[config.mk]
export PLATFORM = ihp-sg13g2
export DESIGN_NAME = time_set_writer
export DESIGN_NICKNAME = d
export VERILOG_FILES = /design/src/rtl/time_set_writer.sv
export SDC_FILE = /design/constraint.sdc
export NUM_CORES = 1
export LEC_CHECK = 0
export BUFFER_PORTS_ARGS = -buffer_cell sg13g2_buf_2
export CORE_ASPECT_RATIO = 0.9
export CORE_MARGIN = 30
export CORE_UTILIZATION = 60
export CTS_CLUSTER_SIZE = 7
export DETAILED_ROUTE_END_ITERATION = 12
export PLACE_DENSITY = 0.95
export SYNTH_ARGS = -nofsm -noshare
export SYNTH_HDL_FRONTEND = slang
export SYNTH_SLANG_ARGS = --single-unit
[constraint.sdc]
create_clock -name Clock -period 2.4 [get_ports Clock]
set_input_delay 0 -clock Clock [delete_from_list [all_inputs] [get_ports Clock]]
set_output_delay 0 -clock Clock [all_outputs]
set_load 0.05 [all_outputs]
[src/rtl/time_set_writer.sv]
// rtl/time_set_writer.sv - Mode/Inc front-panel editor that writes BCD HH:MM into the time register
// Optional auto-repeat of held Inc: define TIME_SET_AUTOREPEAT_EN.
module time_set_writer #(
    parameter int TIMEOUT_CYCLES = 1000,
    parameter int REPEAT_DELAY   = 50,
    parameter int REPEAT_PERIOD  = 10
) (
    input  logic        Clock,
    input  logic        Clear,
    input  logic        Mode,
    input  logic        Inc,
    input  logic [12:0] Q_cur,
    output logic [12:0] D,
    output logic        Enable,
    output logic        Editing,
    output logic        Field
);

    typedef enum logic [1:0] {IDLE, EDIT_HR, EDIT_MIN, COMMIT} state_t;

    localparam int TW = $clog2(TIMEOUT_CYCLES + 1);
    localparam logic [TW-1:0] TMO_LAST = TW'(TIMEOUT_CYCLES - 1);

    state_t        state_q, state_d;
    logic [12:0]   work_q, work_d;
    logic [12:0]   qcopy_q, qcopy_d;
    logic [TW-1:0] tmo_q, tmo_d;
    logic          mode_prev_q, mode_prev_d;
    logic          inc_prev_q, inc_prev_d;

    logic mode_edge, inc_edge, inc_evt, rpt_fire, in_edit;

    // Out-of-range fields (hand-loaded or corrupt) snap to 00 on the first increment.
    function automatic logic [12:0] next_hours(input logic [12:0] v);
        logic [1:0] ht;
        logic [3:0] ho;
        ht = v[12:11];
        ho = v[10:7];
        if (ht > 2'd2 || ho > 4'd9 || (ht == 2'd2 && ho > 4'd2))
            return {2'd0, 4'd0, v[6:0]};
        else if (ho == 4'd9)
            return {ht + 2'd1, 4'd0, v[6:0]};
        else
            return {ht, ho + 4'd1, v[6:0]};
    endfunction

    function automatic logic [12:0] next_minutes(input logic [12:0] v);
        logic [2:0] mt;
        logic [3:0] mo;
        mt = v[6:4];
        mo = v[3:0];
        if (mt > 3'd5 || mo > 4'd9 || (mt == 3'd5 && mo == 4'd9))
            return {v[12:7], 3'd0, 4'd0};
        else if (mo == 4'd9)
            return {v[12:7], mt + 3'd1, 4'd0};
        else
            return {v[12:7], mt, mo + 4'd1};
    endfunction

    assign mode_edge = Mode & ~mode_prev_q;
    assign inc_edge  = Inc & ~inc_prev_q;
    assign in_edit   = (state_q == EDIT_HR) || (state_q == EDIT_MIN);
    assign inc_evt   = inc_edge | rpt_fire;

`ifdef TIME_SET_AUTOREPEAT_EN
    logic        rpt_active_q, rpt_active_d;
    logic        rpt_phase_q, rpt_phase_d;
    logic [15:0] rpt_cnt_q, rpt_cnt_d;

    // Phase 0 waits out the initial delay, phase 1 paces the steady repeats.
    always_comb begin
        rpt_fire     = 1'b0;
        rpt_active_d = rpt_active_q;
        rpt_phase_d  = rpt_phase_q;
        rpt_cnt_d    = rpt_cnt_q;
        if (!in_edit || mode_edge || !Inc) begin
            rpt_active_d = 1'b0;
            rpt_phase_d  = 1'b0;
            rpt_cnt_d    = '0;
        end else if (inc_edge) begin
            rpt_active_d = 1'b1;
            rpt_phase_d  = 1'b0;
            rpt_cnt_d    = '0;
        end else if (rpt_active_q) begin
            if ((!rpt_phase_q && rpt_cnt_q == 16'(REPEAT_DELAY)) ||
                (rpt_phase_q && rpt_cnt_q == 16'(REPEAT_PERIOD - 1))) begin
                rpt_fire    = 1'b1;
                rpt_phase_d = 1'b1;
                rpt_cnt_d   = '0;
            end else begin
                rpt_cnt_d = rpt_cnt_q + 16'd1;
            end
        end
    end

    always_ff @(posedge Clock or posedge Clear) begin
        if (Clear) begin
            rpt_active_q <= 1'b0;
            rpt_phase_q  <= 1'b0;
            rpt_cnt_q    <= '0;
        end else begin
            rpt_active_q <= rpt_active_d;
            rpt_phase_q  <= rpt_phase_d;
            rpt_cnt_q    <= rpt_cnt_d;
        end
    end
`else
    logic [31:0] unused_rpt;
    assign unused_rpt = 32'(REPEAT_DELAY + REPEAT_PERIOD);
    assign rpt_fire   = 1'b0;
`endif

    always_comb begin
        state_d     = state_q;
        work_d      = work_q;
        tmo_d       = tmo_q;
        qcopy_d     = Q_cur;
        mode_prev_d = Mode;
        inc_prev_d  = Inc;
        case (state_q)
            IDLE: begin
                tmo_d = '0;
                if (mode_edge) begin
                    work_d  = Q_cur;
                    state_d = EDIT_HR;
                end
            end
            EDIT_HR, EDIT_MIN: begin
                // Mode takes priority over a same-cycle Inc.
                if (mode_edge) begin
                    state_d = (state_q == EDIT_HR) ? EDIT_MIN : COMMIT;
                    tmo_d   = '0;
                end else if (inc_evt) begin
                    work_d = (state_q == EDIT_HR) ? next_hours(work_q) : next_minutes(work_q);
                    tmo_d  = '0;
                end else if (tmo_q == TMO_LAST) begin
                    state_d = IDLE;
                    tmo_d   = '0;
                end else begin
                    tmo_d = tmo_q + 1'b1;
                end
            end
            COMMIT: begin
                state_d = IDLE;
                tmo_d   = '0;
            end
            default: state_d = IDLE;
        endcase
    end

    always_ff @(posedge Clock or posedge Clear) begin
        if (Clear) begin
            state_q     <= IDLE;
            work_q      <= '0;
            qcopy_q     <= '0;
            tmo_q       <= '0;
            mode_prev_q <= 1'b0;
            inc_prev_q  <= 1'b0;
        end else begin
            state_q     <= state_d;
            work_q      <= work_d;
            qcopy_q     <= qcopy_d;
            tmo_q       <= tmo_d;
            mode_prev_q <= mode_prev_d;
            inc_prev_q  <= inc_prev_d;
        end
    end

    assign D       = (state_q == IDLE) ? qcopy_q : work_q;
    assign Enable  = (state_q == COMMIT);
    assign Editing = in_edit;
    assign Field   = (state_q == EDIT_MIN);

endmodule

==> results.cfg, run 1 <==
[cts]
tritoncts_clock_tree = done
clock_insertion_delay_at_the_later_pin_of_the_skew_report_ps = 230
worst_setup_hold_path_clk_slew_ps = 40
cts_sinks = 40
cts_buffers = 9
cts_root_buffer = buf_4
htree_num_levels = 3
buffer_count_from_post_cts_setup_fixing = 0
postCtsResizedCells = 0
cts-root-to-sink-buffers = 2

[setup_path]
reg2regPathDepth = 5
crit_path_max_fanout = 7
critPathTopFamily = simple AND/OR/NAND/NOR gates
cpMaxStageDelayCell = nor2_1
reg2reg_from = state_q[0]
crit_chain = nor2b_2 > o21ai_1 > nor2_1 > a21o_1 > a22oi_1
worst-setup-path-type = flip-flop to flip-flop
required_ps = 2510
worst-path-buf-inv = 0
destination_of_the_worst_register_to_register_timing_path = work_q[12]
ff2ff_setup_slack_ps = 1190
end_kind = flip-flop
crit_path_max_incr_delay_ps = 250
critical_path.startpoint_type = flip-flop
timing.critical_path.arrival_ps = 1310

[drt]
first_iter_violations = 85
routed_via_density = 6.230
antenna_violating_nets_left = 0
route.final.wire_length_mm = 6.979
routed_wire_per_std_cell_um = 24.32
detailedRoute.firstPassIterationCount = 4
drc = 0
vias = 1788

[timing]
final-hold-violation-count = 0
fin_skew_ps = 2.620
share_of_the_clock_period_used_by_the_worst_path_after_layout = 0.5038
rsz0062_at_grt = no
worstMarginPinSlew_ps = 254.6
timing.final.ws_setup_ps = 1191
finalSetupViolCount = 0
min_period_ps = 1209
fmax_mhz = 827.1
fanout_violations = 0
finalHoldWorstSlack_ps = 63.41
slew_headroom = 0.8985
total_negative_slack_ps = 0
report.final.slew_viol_count = 0

[layout]
num-nets-final = 306
antenna_cells = 0
final_layout_size_suffix_gt1_frac = 0.1707
postLayoutCoreUtil = 0.7384
most_frequent_cells_in_the_layout = 40 x dfrbpq_1, 34 x o21ai_1, 32 x buf_2
areaGrowthSynthToFinish_pct = 18.94
layout.cells.most_common = dfrbpq_1
fin_area_mm2 = 0.004353
nFillCells = 261

[power]
sequentialPowerShare = 0.496
cell_internal_pwr_uw = 1500
p_leak_uw = 0.1238
switchingPower_uw = 877.7
worst_ir_drop_vdd_v = 0.003278
p_sw_frac = 0.3691
share_clk_of_total_power = 0.115
power_density_mw_per_mm2 = 546.4
share_comb_of_total_power = 0.389

[placed_design]
gp_congestion = 0.4872
placement.cell_area_mm2 = 0.003977
io_buffer_count = 32
dpl.hpwl_mm = 5.382
dp_worst_setup_slack_ps = 1229

[die]
die_height_um = 134.1
ios = 33
floorplan.die_area_mm2 = 0.01908
tap-cell-count = 0
dieWidth_um = 142.3
floorplan.core_area_mm2 = 0.005895
initial_utilization = 0.6208
core.rowCount = 19

[outcome]
status = finished, final reports clean

[grt]
number_of_antenna_violations_at_the_first_check_in_global_routing = 0
grtUsageTotal = 0.05031
grt_max_degree = 9
grt_first_pass_wirelength_mm = 10.76
via_count_of_the_first_global_routing_pass = 1733
grt-ovfl-total = 0

[logic_synthesis]
synth_sequential_area_ratio = 0.5355
main_combinational_cell_family_by_area_after_synthesis = simple AND/OR/NAND/NOR gates
synth_cell_type_count = 34
compound_cell_area_share_of_the_yosys_netlist = 0.1546
synth_area_per_cell_um2 = 16.19
syn-num-nets = 243
post_synth_instance_area_mm2 = 0.003660
muxShareOfSynthArea = 0.004958
postSynthCellCount = 226
synth_flop_cell = dfrbpq_1
synth_simple_gate_area_frac = 0.2355
ys.warnings.count = 1
synth_seq_cells = 40
yosys.area_share.xor_xnor = 0.03173

[hold_path]
worstHoldPathType = primary input to asynchronous set/reset pin

[job]
cap_violations = 0
==> through the flow <==
stage / std cells / power (µW)
6_report: 287 / 2378
5_1_grt: 287 / 2497
4_1_cts: 287 / 2385
3_5_place_dp: 263 / 2096
3_3_place_gp: 263 / 2061
2_1_floorplan: 226 / 1833
==> power groups by stage <==
stage,logic (µW),registers (µW),clock network (µW)
after floorplan,674,1160,0
final,925,1180,274
after detailed placement,910,1190,0
after CTS,929,1180,281
after global routing,1010,1190,304
after global placement,883,1180,0
==> flip-flops by register name (all words and copies together) (netlist names) <==
name and flops:
state_q 2, inc_prev_q 1, qcopy_q 13, mode_prev_q 1
tmo_q 10, work_q 13
==> worst max path at each step <==
stage                     from          to  depth (start not counted)
floorplan           state_q[0]    tmo_q[8]                          8
global placement    state_q[0]    tmo_q[3]                          5
detailed placement  state_q[0]  work_q[12]                          5
CTS                 state_q[0]  work_q[12]                          5
global route        state_q[0]  work_q[12]                          5
finish              state_q[0]  work_q[12]                          5
==> cell families after synthesis <==
kind of cell	count (synthesis)
AO/OA/AOI/OAI	58
multiplexers	1
XOR/XNOR	8
AND/OR/NAND/NOR	98
flip-flops	40
buffers and inverters	21
==> synth_stat cells, drive strengths merged (2+ instances only) <==
| master | instances | area, µm² |
|---|---|---|
| nor2 | 23 | 174.2 |
| a21o | 3 | 38.10 |
| and3 | 3 | 38.10 |
| dfrbpq | 40 | 1960 |
| xnor2 | 3 | 43.55 |
| and4 | 3 | 43.55 |
| nor3 | 2 | 18.14 |
| nor4 | 3 | 32.66 |
| nand2b | 5 | 45.36 |
| nand2 | 29 | 214.1 |
| a21oi | 11 | 99.79 |
| or2 | 2 | 19.96 |
| a221oi | 3 | 43.55 |
| nand4 | 4 | 43.55 |
| or3 | 2 | 25.40 |
| o21ai | 34 | 308.4 |
| nand3 | 7 | 63.50 |
| buf | 4 | 38.10 |
| nor2b | 6 | 58.06 |
| a22oi | 7 | 75.94 |
| xor2 | 5 | 72.58 |
| inv | 17 | 99.79 |
| and2 | 8 | 72.58 |
==> per-layer routing <==
layer	track usage	part of all wire	vias to the layer above	routed length (µm)
Metal5	0	0	-	0
Metal2	0.1298	0.52	784	3615
Metal4	0.001913	0.055	0	385
Metal3	0.07566	0.43	69	2978
Metal1	-	-	935	-
==> area by class of cell <==
cell class	instances	area, µm²	share of cell area
Sequential cell	40	1960	0.4502
Multi-Input combinational cell	165	1562	0.3589
Timing Repair Buffer	56	600.6	0.1380
Clock buffer	9	130.6	0.03001
Inverter	17	99.79	0.02293
==> timing repair <==
item                                    4_1_cts  5_1_grt
hold buffers                                 15        0
endpoints found under the setup margin        0        0
endpoints found under the hold margin        19        0
No activity file was read; power rests on OpenSTA's default activity.
==> run 2: changes to the inputs <==
Settings changed: CORE_UTILIZATION 60 to 56, PLACE_DENSITY 0.95 to 0.92.
Clock period 2.4 ns to 1.12 ns, I/O delays scaled along.
==> run 2 against run 1 <==
  * Routed wire length rose by 14%
  * Clock skew rose by 1.4 ps
  * Via count rose by 6.3%
  * Worst setup slack got worse by 1100 ps
  * Non-clock buffer count rose by 16
  * Sequential power rose by 120%
  * Sequential share of layout area fell by 1.9 points
  * Final area rose by 4.9%
  * First-iteration DRC count rose by 20%
  * Combinational power rose by 140%
  * Core utilization fell by 2.8 points
  * Flip-flop and latch count did not move
  * Largest power group unchanged
==> results.cfg, run 2 (synthesized netlist as in run 1, its figures left out) <==
[outcome]
status = finished, final reports clean

[drt]
route.final.wire_length_mm = 7.931
vias = 1901
metal4WireLength_um = 595
route.metal3.wl_mm = 3.080
antenna_violating_nets_left = 0
route.top_layer_used = Metal4
routed_via_density = 6.274
wl_metal2_mm = 4.254
drc = 0
routed_wire_per_std_cell_um = 26.17
first_iter_violations = 102
detailedRoute.firstPassIterationCount = 4

[cts]
cts_root_buffer = buf_4
cts_sinks = 40
tritoncts_clock_tree = done
cts-root-to-sink-buffers = 2
htree_num_levels = 3
clock_insertion_delay_at_the_later_pin_of_the_skew_report_ps = 230
worst_setup_hold_path_clk_slew_ps = 40
cts_buffers = 9

[die]
floorplan.core_area_mm2 = 0.006423
initial_utilization = 0.5698
tap-cell-count = 0
core.rowCount = 20
dieWidth_um = 145.2
ios = 33
floorplan.die_area_mm2 = 0.01985
die_height_um = 136.7

[timing]
finalSetupViolCount = 0
share_of_the_clock_period_used_by_the_worst_path_after_layout = 0.9496
fin_skew_ps = 4.068
worstMarginPinSlew_ps = 233.2
total_negative_slack_ps = 0
report.final.slew_viol_count = 0
fmax_mhz = 940.2
final-hold-violation-count = 0
slew_headroom = 0.9070
fanout_violations = 0
min_period_ps = 1064

[setup_path]
timing.critical_path.arrival_ps = 1170
crit_path_max_fanout = 8
critical_path.startpoint_type = flip-flop
cpMaxStageDelayCell = dfrbpq_2
crit_path_max_incr_delay_ps = 210
critPathTopFamily = simple AND/OR/NAND/NOR gates
worst-setup-path-type = flip-flop to flip-flop
cpMostUsedCell = o21ai_1
end_kind = flip-flop
crit_chain = nor2b_2 > nand3_1 > and2_1 > buf_2 > o21ai_1 > o21ai_1
reg2reg_from = state_q[0]
critPathLaunch = state_q[0]
worst-path-buf-inv = 1
required_ps = 1230

[grt]
grt_max_degree = 9
grt_first_pass_wirelength_mm = 11.61
grtUsageTotal = 0.05229
number_of_antenna_violations_at_the_first_check_in_global_routing = 0
grt-ovfl-total = 0
via_count_of_the_first_global_routing_pass = 1837

[layout]
final_layout_size_suffix_gt1_frac = 0.2178
nFillCells = 274
num-nets-final = 322
reg.largest.list = qcopy_q x13, work_q x13, tmo_q x10
areaGrowthSynthToFinish_pct = 24.74
most_frequent_cells_in_the_layout = 34 x o21ai_1, 34 x dfrbpq_1, 32 x buf_2
antenna_cells = 0
postLayoutCoreUtil = 0.7107

[placed_design]
dpl.hpwl_mm = 5.739
gp_congestion = 0.5127
io_buffer_count = 32

[power]
power_density_mw_per_mm2 = 1181
post_route_total_power_uw = 5391
p_leak_uw = 0.1497
worst_ir_drop_vdd_v = 0.008926

[job]
cap_violations = 0

[hold_path]
worstHoldPathType = primary input to asynchronous set/reset pin
[run 2: changes by cell type in the layout (fill, tap and decap cells not counted), moves of 2 or more]
cell and change:
buf_1 +8, buf_4 +6, dfrbpq_1 -6, dfrbpq_2 +6, buf_8 +2
[run 2: path summary, 6_finish.rpt]
path                       slack [ps]  depth (start not counted)          to
hold reg to reg                   270                          1    tmo_q[0]
hold / removal                    130                          2  qcopy_q[8]
setup reg to reg                   60                          6  work_q[10]
setup / recovery                   60                          6  work_q[10]
min in group Clock                240                          2  qcopy_q[1]
max in group asynchronous         710                          4  qcopy_q[3]
[run 2: layout make-up]
type,count,area (µm²),share of cell area
sequential,40,1970,0.4316
multi-input combinational,165,1569,0.3438
timing repair buffer,72,792.9,0.1737
clock buffer,9,130.6,0.02862
inverter,17,101.6,0.02226
[run 2: repair_timing]
action	in CTS	in global routing
gates resized for setup	7	14
pin swaps	0	6
cloned	0	0
endpoints found under the setup margin	14	21
hold endpoints to repair	20	0
setup buffers	0	8
hold buffers	15	0
[run 2: routing by layer]
| metal | up-vias | GRT usage |
|---|---|---|
| Metal1 | 967 | - |
| Metal2 | 824 | 0.1381 |
| Metal3 | 110 | 0.07720 |
| Metal4 | 0 | 0.002832 |
| Metal5 | - | 0 |
[run 2: stage by stage]
step                      instances  setup WS, ps  hold WS, ps  instance area [µm²]
after floorplan                 226         84.47        32.23                 3660
after global placement          271         61.94        99.44                 4057
after detailed placement        271        -13.03        99.19                 4057
after CTS                       295        0.2407        134.8                 4458
after global routing            303        -32.29        150.8                 4565
final                           303         56.42        129.6                 4565
[run 2: report_power, final]
part / switching [µW] / internal [µW]
registers: 226 / 2330
logic: 1470 / 768
clock network: 302 / 294
[run 2: worst register-to-register path, stage delays in order (launching register included)]
cell,delay [ps]
dfrbpq_2,210
nor2b_2,170
nand3_1,100
and2_1,130
buf_2,130
o21ai_1,120
o21ai_1,70
==> run 3: changes to the inputs <==
Settings changed: BUFFER_PORTS_ARGS -buffer_cell sg13g2_buf_2 to -buffer_cell sg13g2_buf_4, GPL_ROUTABILITY_DRIVEN set to 0.
==> run 3 against run 2 <==
  * Clock power is 3% higher
  * Routed wire length is 1.8% lower
  * Register-to-register slack hardly changed
  * Worst setup slack worse by 11 ps
  * Maximum frequency is 1.1% lower
  * Largest cell class unchanged
  * Largest power group unchanged
  * Highest routed layer unchanged
==> results.cfg, run 3 (synthesized netlist as in run 1, its figures left out) <==
[outcome]
status = finished, final reports clean

[grt]
via_count_of_the_first_global_routing_pass = 1863
grt_max_degree = 9
grt-ovfl-total = 0
number_of_antenna_violations_at_the_first_check_in_global_routing = 0
grtUsageTotal = 0.05419
grt_first_pass_wirelength_mm = 12.16

[timing]
final-hold-violation-count = 0
fmax_mhz = 930.2
finalSetupViolCount = 0
share_of_the_clock_period_used_by_the_worst_path_after_layout = 0.9598
fanout_violations = 0
slew_headroom = 0.8947
worstMarginPinSlew_ps = 264.1
rsz0062_at_grt = yes
finalHoldWorstSlack_ps = 98.16
report.final.slew_viol_count = 0
min_period_ps = 1075
fin_skew_ps = 4.152

[drt]
routed_wire_per_std_cell_um = 25.45
detailedRoute.firstPassIterationCount = 4
routed_via_density = 6.382
vias = 1953
antenna_violating_nets_left = 0
route.final.wire_length_mm = 7.788
first_iter_violations = 143
drc = 0

[layout]
final-instance-count-excl-fill = 306
postLayoutCoreUtil = 0.7381
area.sequential_mm2 = 0.001970
most_frequent_cells_in_the_layout = 43 x buf_4, 34 x o21ai_1, 34 x dfrbpq_1
num-nets-final = 325
final_layout_size_suffix_gt1_frac = 0.2386
areaGrowthSynthToFinish_pct = 29.55
reg.largest.list = qcopy_q x13, work_q x13, tmo_q x10
antenna_cells = 0
multi_input_comb_area_mm2 = 0.001580
layout.cells.most_common = buf_4
nFillCells = 273

[die]
die_height_um = 136.7
ios = 33
floorplan.die_area_mm2 = 0.01985
floorplan.core_area_mm2 = 0.006423
initial_utilization = 0.5698
dieWidth_um = 145.2
tap-cell-count = 0
core.rowCount = 20

[cts]
tritoncts_clock_tree = done
cts_sinks = 40
worst_setup_hold_path_clk_slew_ps = 40
cts_root_buffer = buf_4
cts-root-to-sink-buffers = 2
htree_num_levels = 3
clock_insertion_delay_at_the_later_pin_of_the_skew_report_ps = 230
cts_buffers = 9

[hold_path]
worstHoldPathType = primary input to asynchronous set/reset pin

[setup_path]
ff2ff_setup_slack_ps = 50
timing.critical_path.arrival_ps = 1180
reg2regPathDepth = 5
destination_of_the_worst_register_to_register_timing_path = work_q[12]
crit_path_max_fanout = 6
required_ps = 1220
critical_path.startpoint_type = flip-flop
reg2reg_from = work_q[10]
worst-setup-path-type = flip-flop to flip-flop
end_kind = flip-flop

[job]
cap_violations = 0

[placed_design]
post-place-cells = 273
dpl.hpwl_mm = 5.546
io_buffer_count = 32

[power]
power_density_mw_per_mm2 = 1166
p_leak_uw = 0.1431
worst_ir_drop_vdd_v = 0.007725
## run 3: changes by cell type in the layout (fill, tap and decap cells not counted), sizes merged
cell / before / now
buf: 66 / 69
## run 3: what timing repair did
item                                    CTS  global route
endpoints found under the setup margin   15            22
setup buffers                             3             6
resized for setup                         7            16
endpoints found under the hold margin    24             0
gates cloned                              0             0
hold buffers                             15             0
pin swaps                                 0             7
## run 3: layer usage
layer	share of wire	wire length, µm	vias to the layer above	track usage
Metal1	-	-	971	-
Metal2	0.53	4166	888	0.1468
Metal3	0.40	3120	94	0.07946
Metal4	0.064	501	0	0
Metal5	0	0	-	0
## run 3: metrics by stage
step                      TNS, ps  instance area, µm²  setup WS, ps  power (µW)
after floorplan                 0                3660         84.47        3927
after global placement          0                4231         28.64        4635
after detailed placement        0                4231         8.093        4685
after CTS                       0                4661         1.437        5418
after global routing       -141.8                4741        -29.58        5807
final                           0                4741         45.01        5527
## run 3: worst max-delay path, stage by stage, from the launching register on
cell and delay, ps:
dfrbpq_2 220, a21oi_1 90, a221oi_1 270, nor2_2 150
a21o_1 140, a22oi_1 80
## run 3: cell type report
| type | count | area share |
|---|---|---|
| sequential | 40 | 0.4156 |
| multi-input combinational | 165 | 0.3333 |
| timing repair buffer | 75 | 0.2017 |
| clock buffer | 9 | 0.02755 |
| inverter | 17 | 0.02181 |
## run 3: worst max-delay path by stage
| stage | from | depth (start not counted) | slack (ps) | end |
|---|---|---|---|---|
| 2_1_floorplan | state_q[0] | 8 | 80 | tmo_q[8] |
| 3_3_place_gp | state_q[0] | 5 | 30 | work_q[12] |
| 3_5_place_dp | state_q[0] | 5 | 8 | work_q[12] |
| 4_1_cts | state_q[0] | 6 | 1 | Editing |
| 5_1_grt | work_q[10] | 5 | -30 | work_q[12] |
| 6_report | work_q[10] | 5 | 50 | work_q[12] |
## run 3: where the power goes
| group | total (µW) | internal, µW | switching (µW) |
|---|---|---|---|
| clock | 611 | 294 | 317 |
| sequential | 2550 | 2330 | 222 |
| combinational | 2360 | 895 | 1470 |
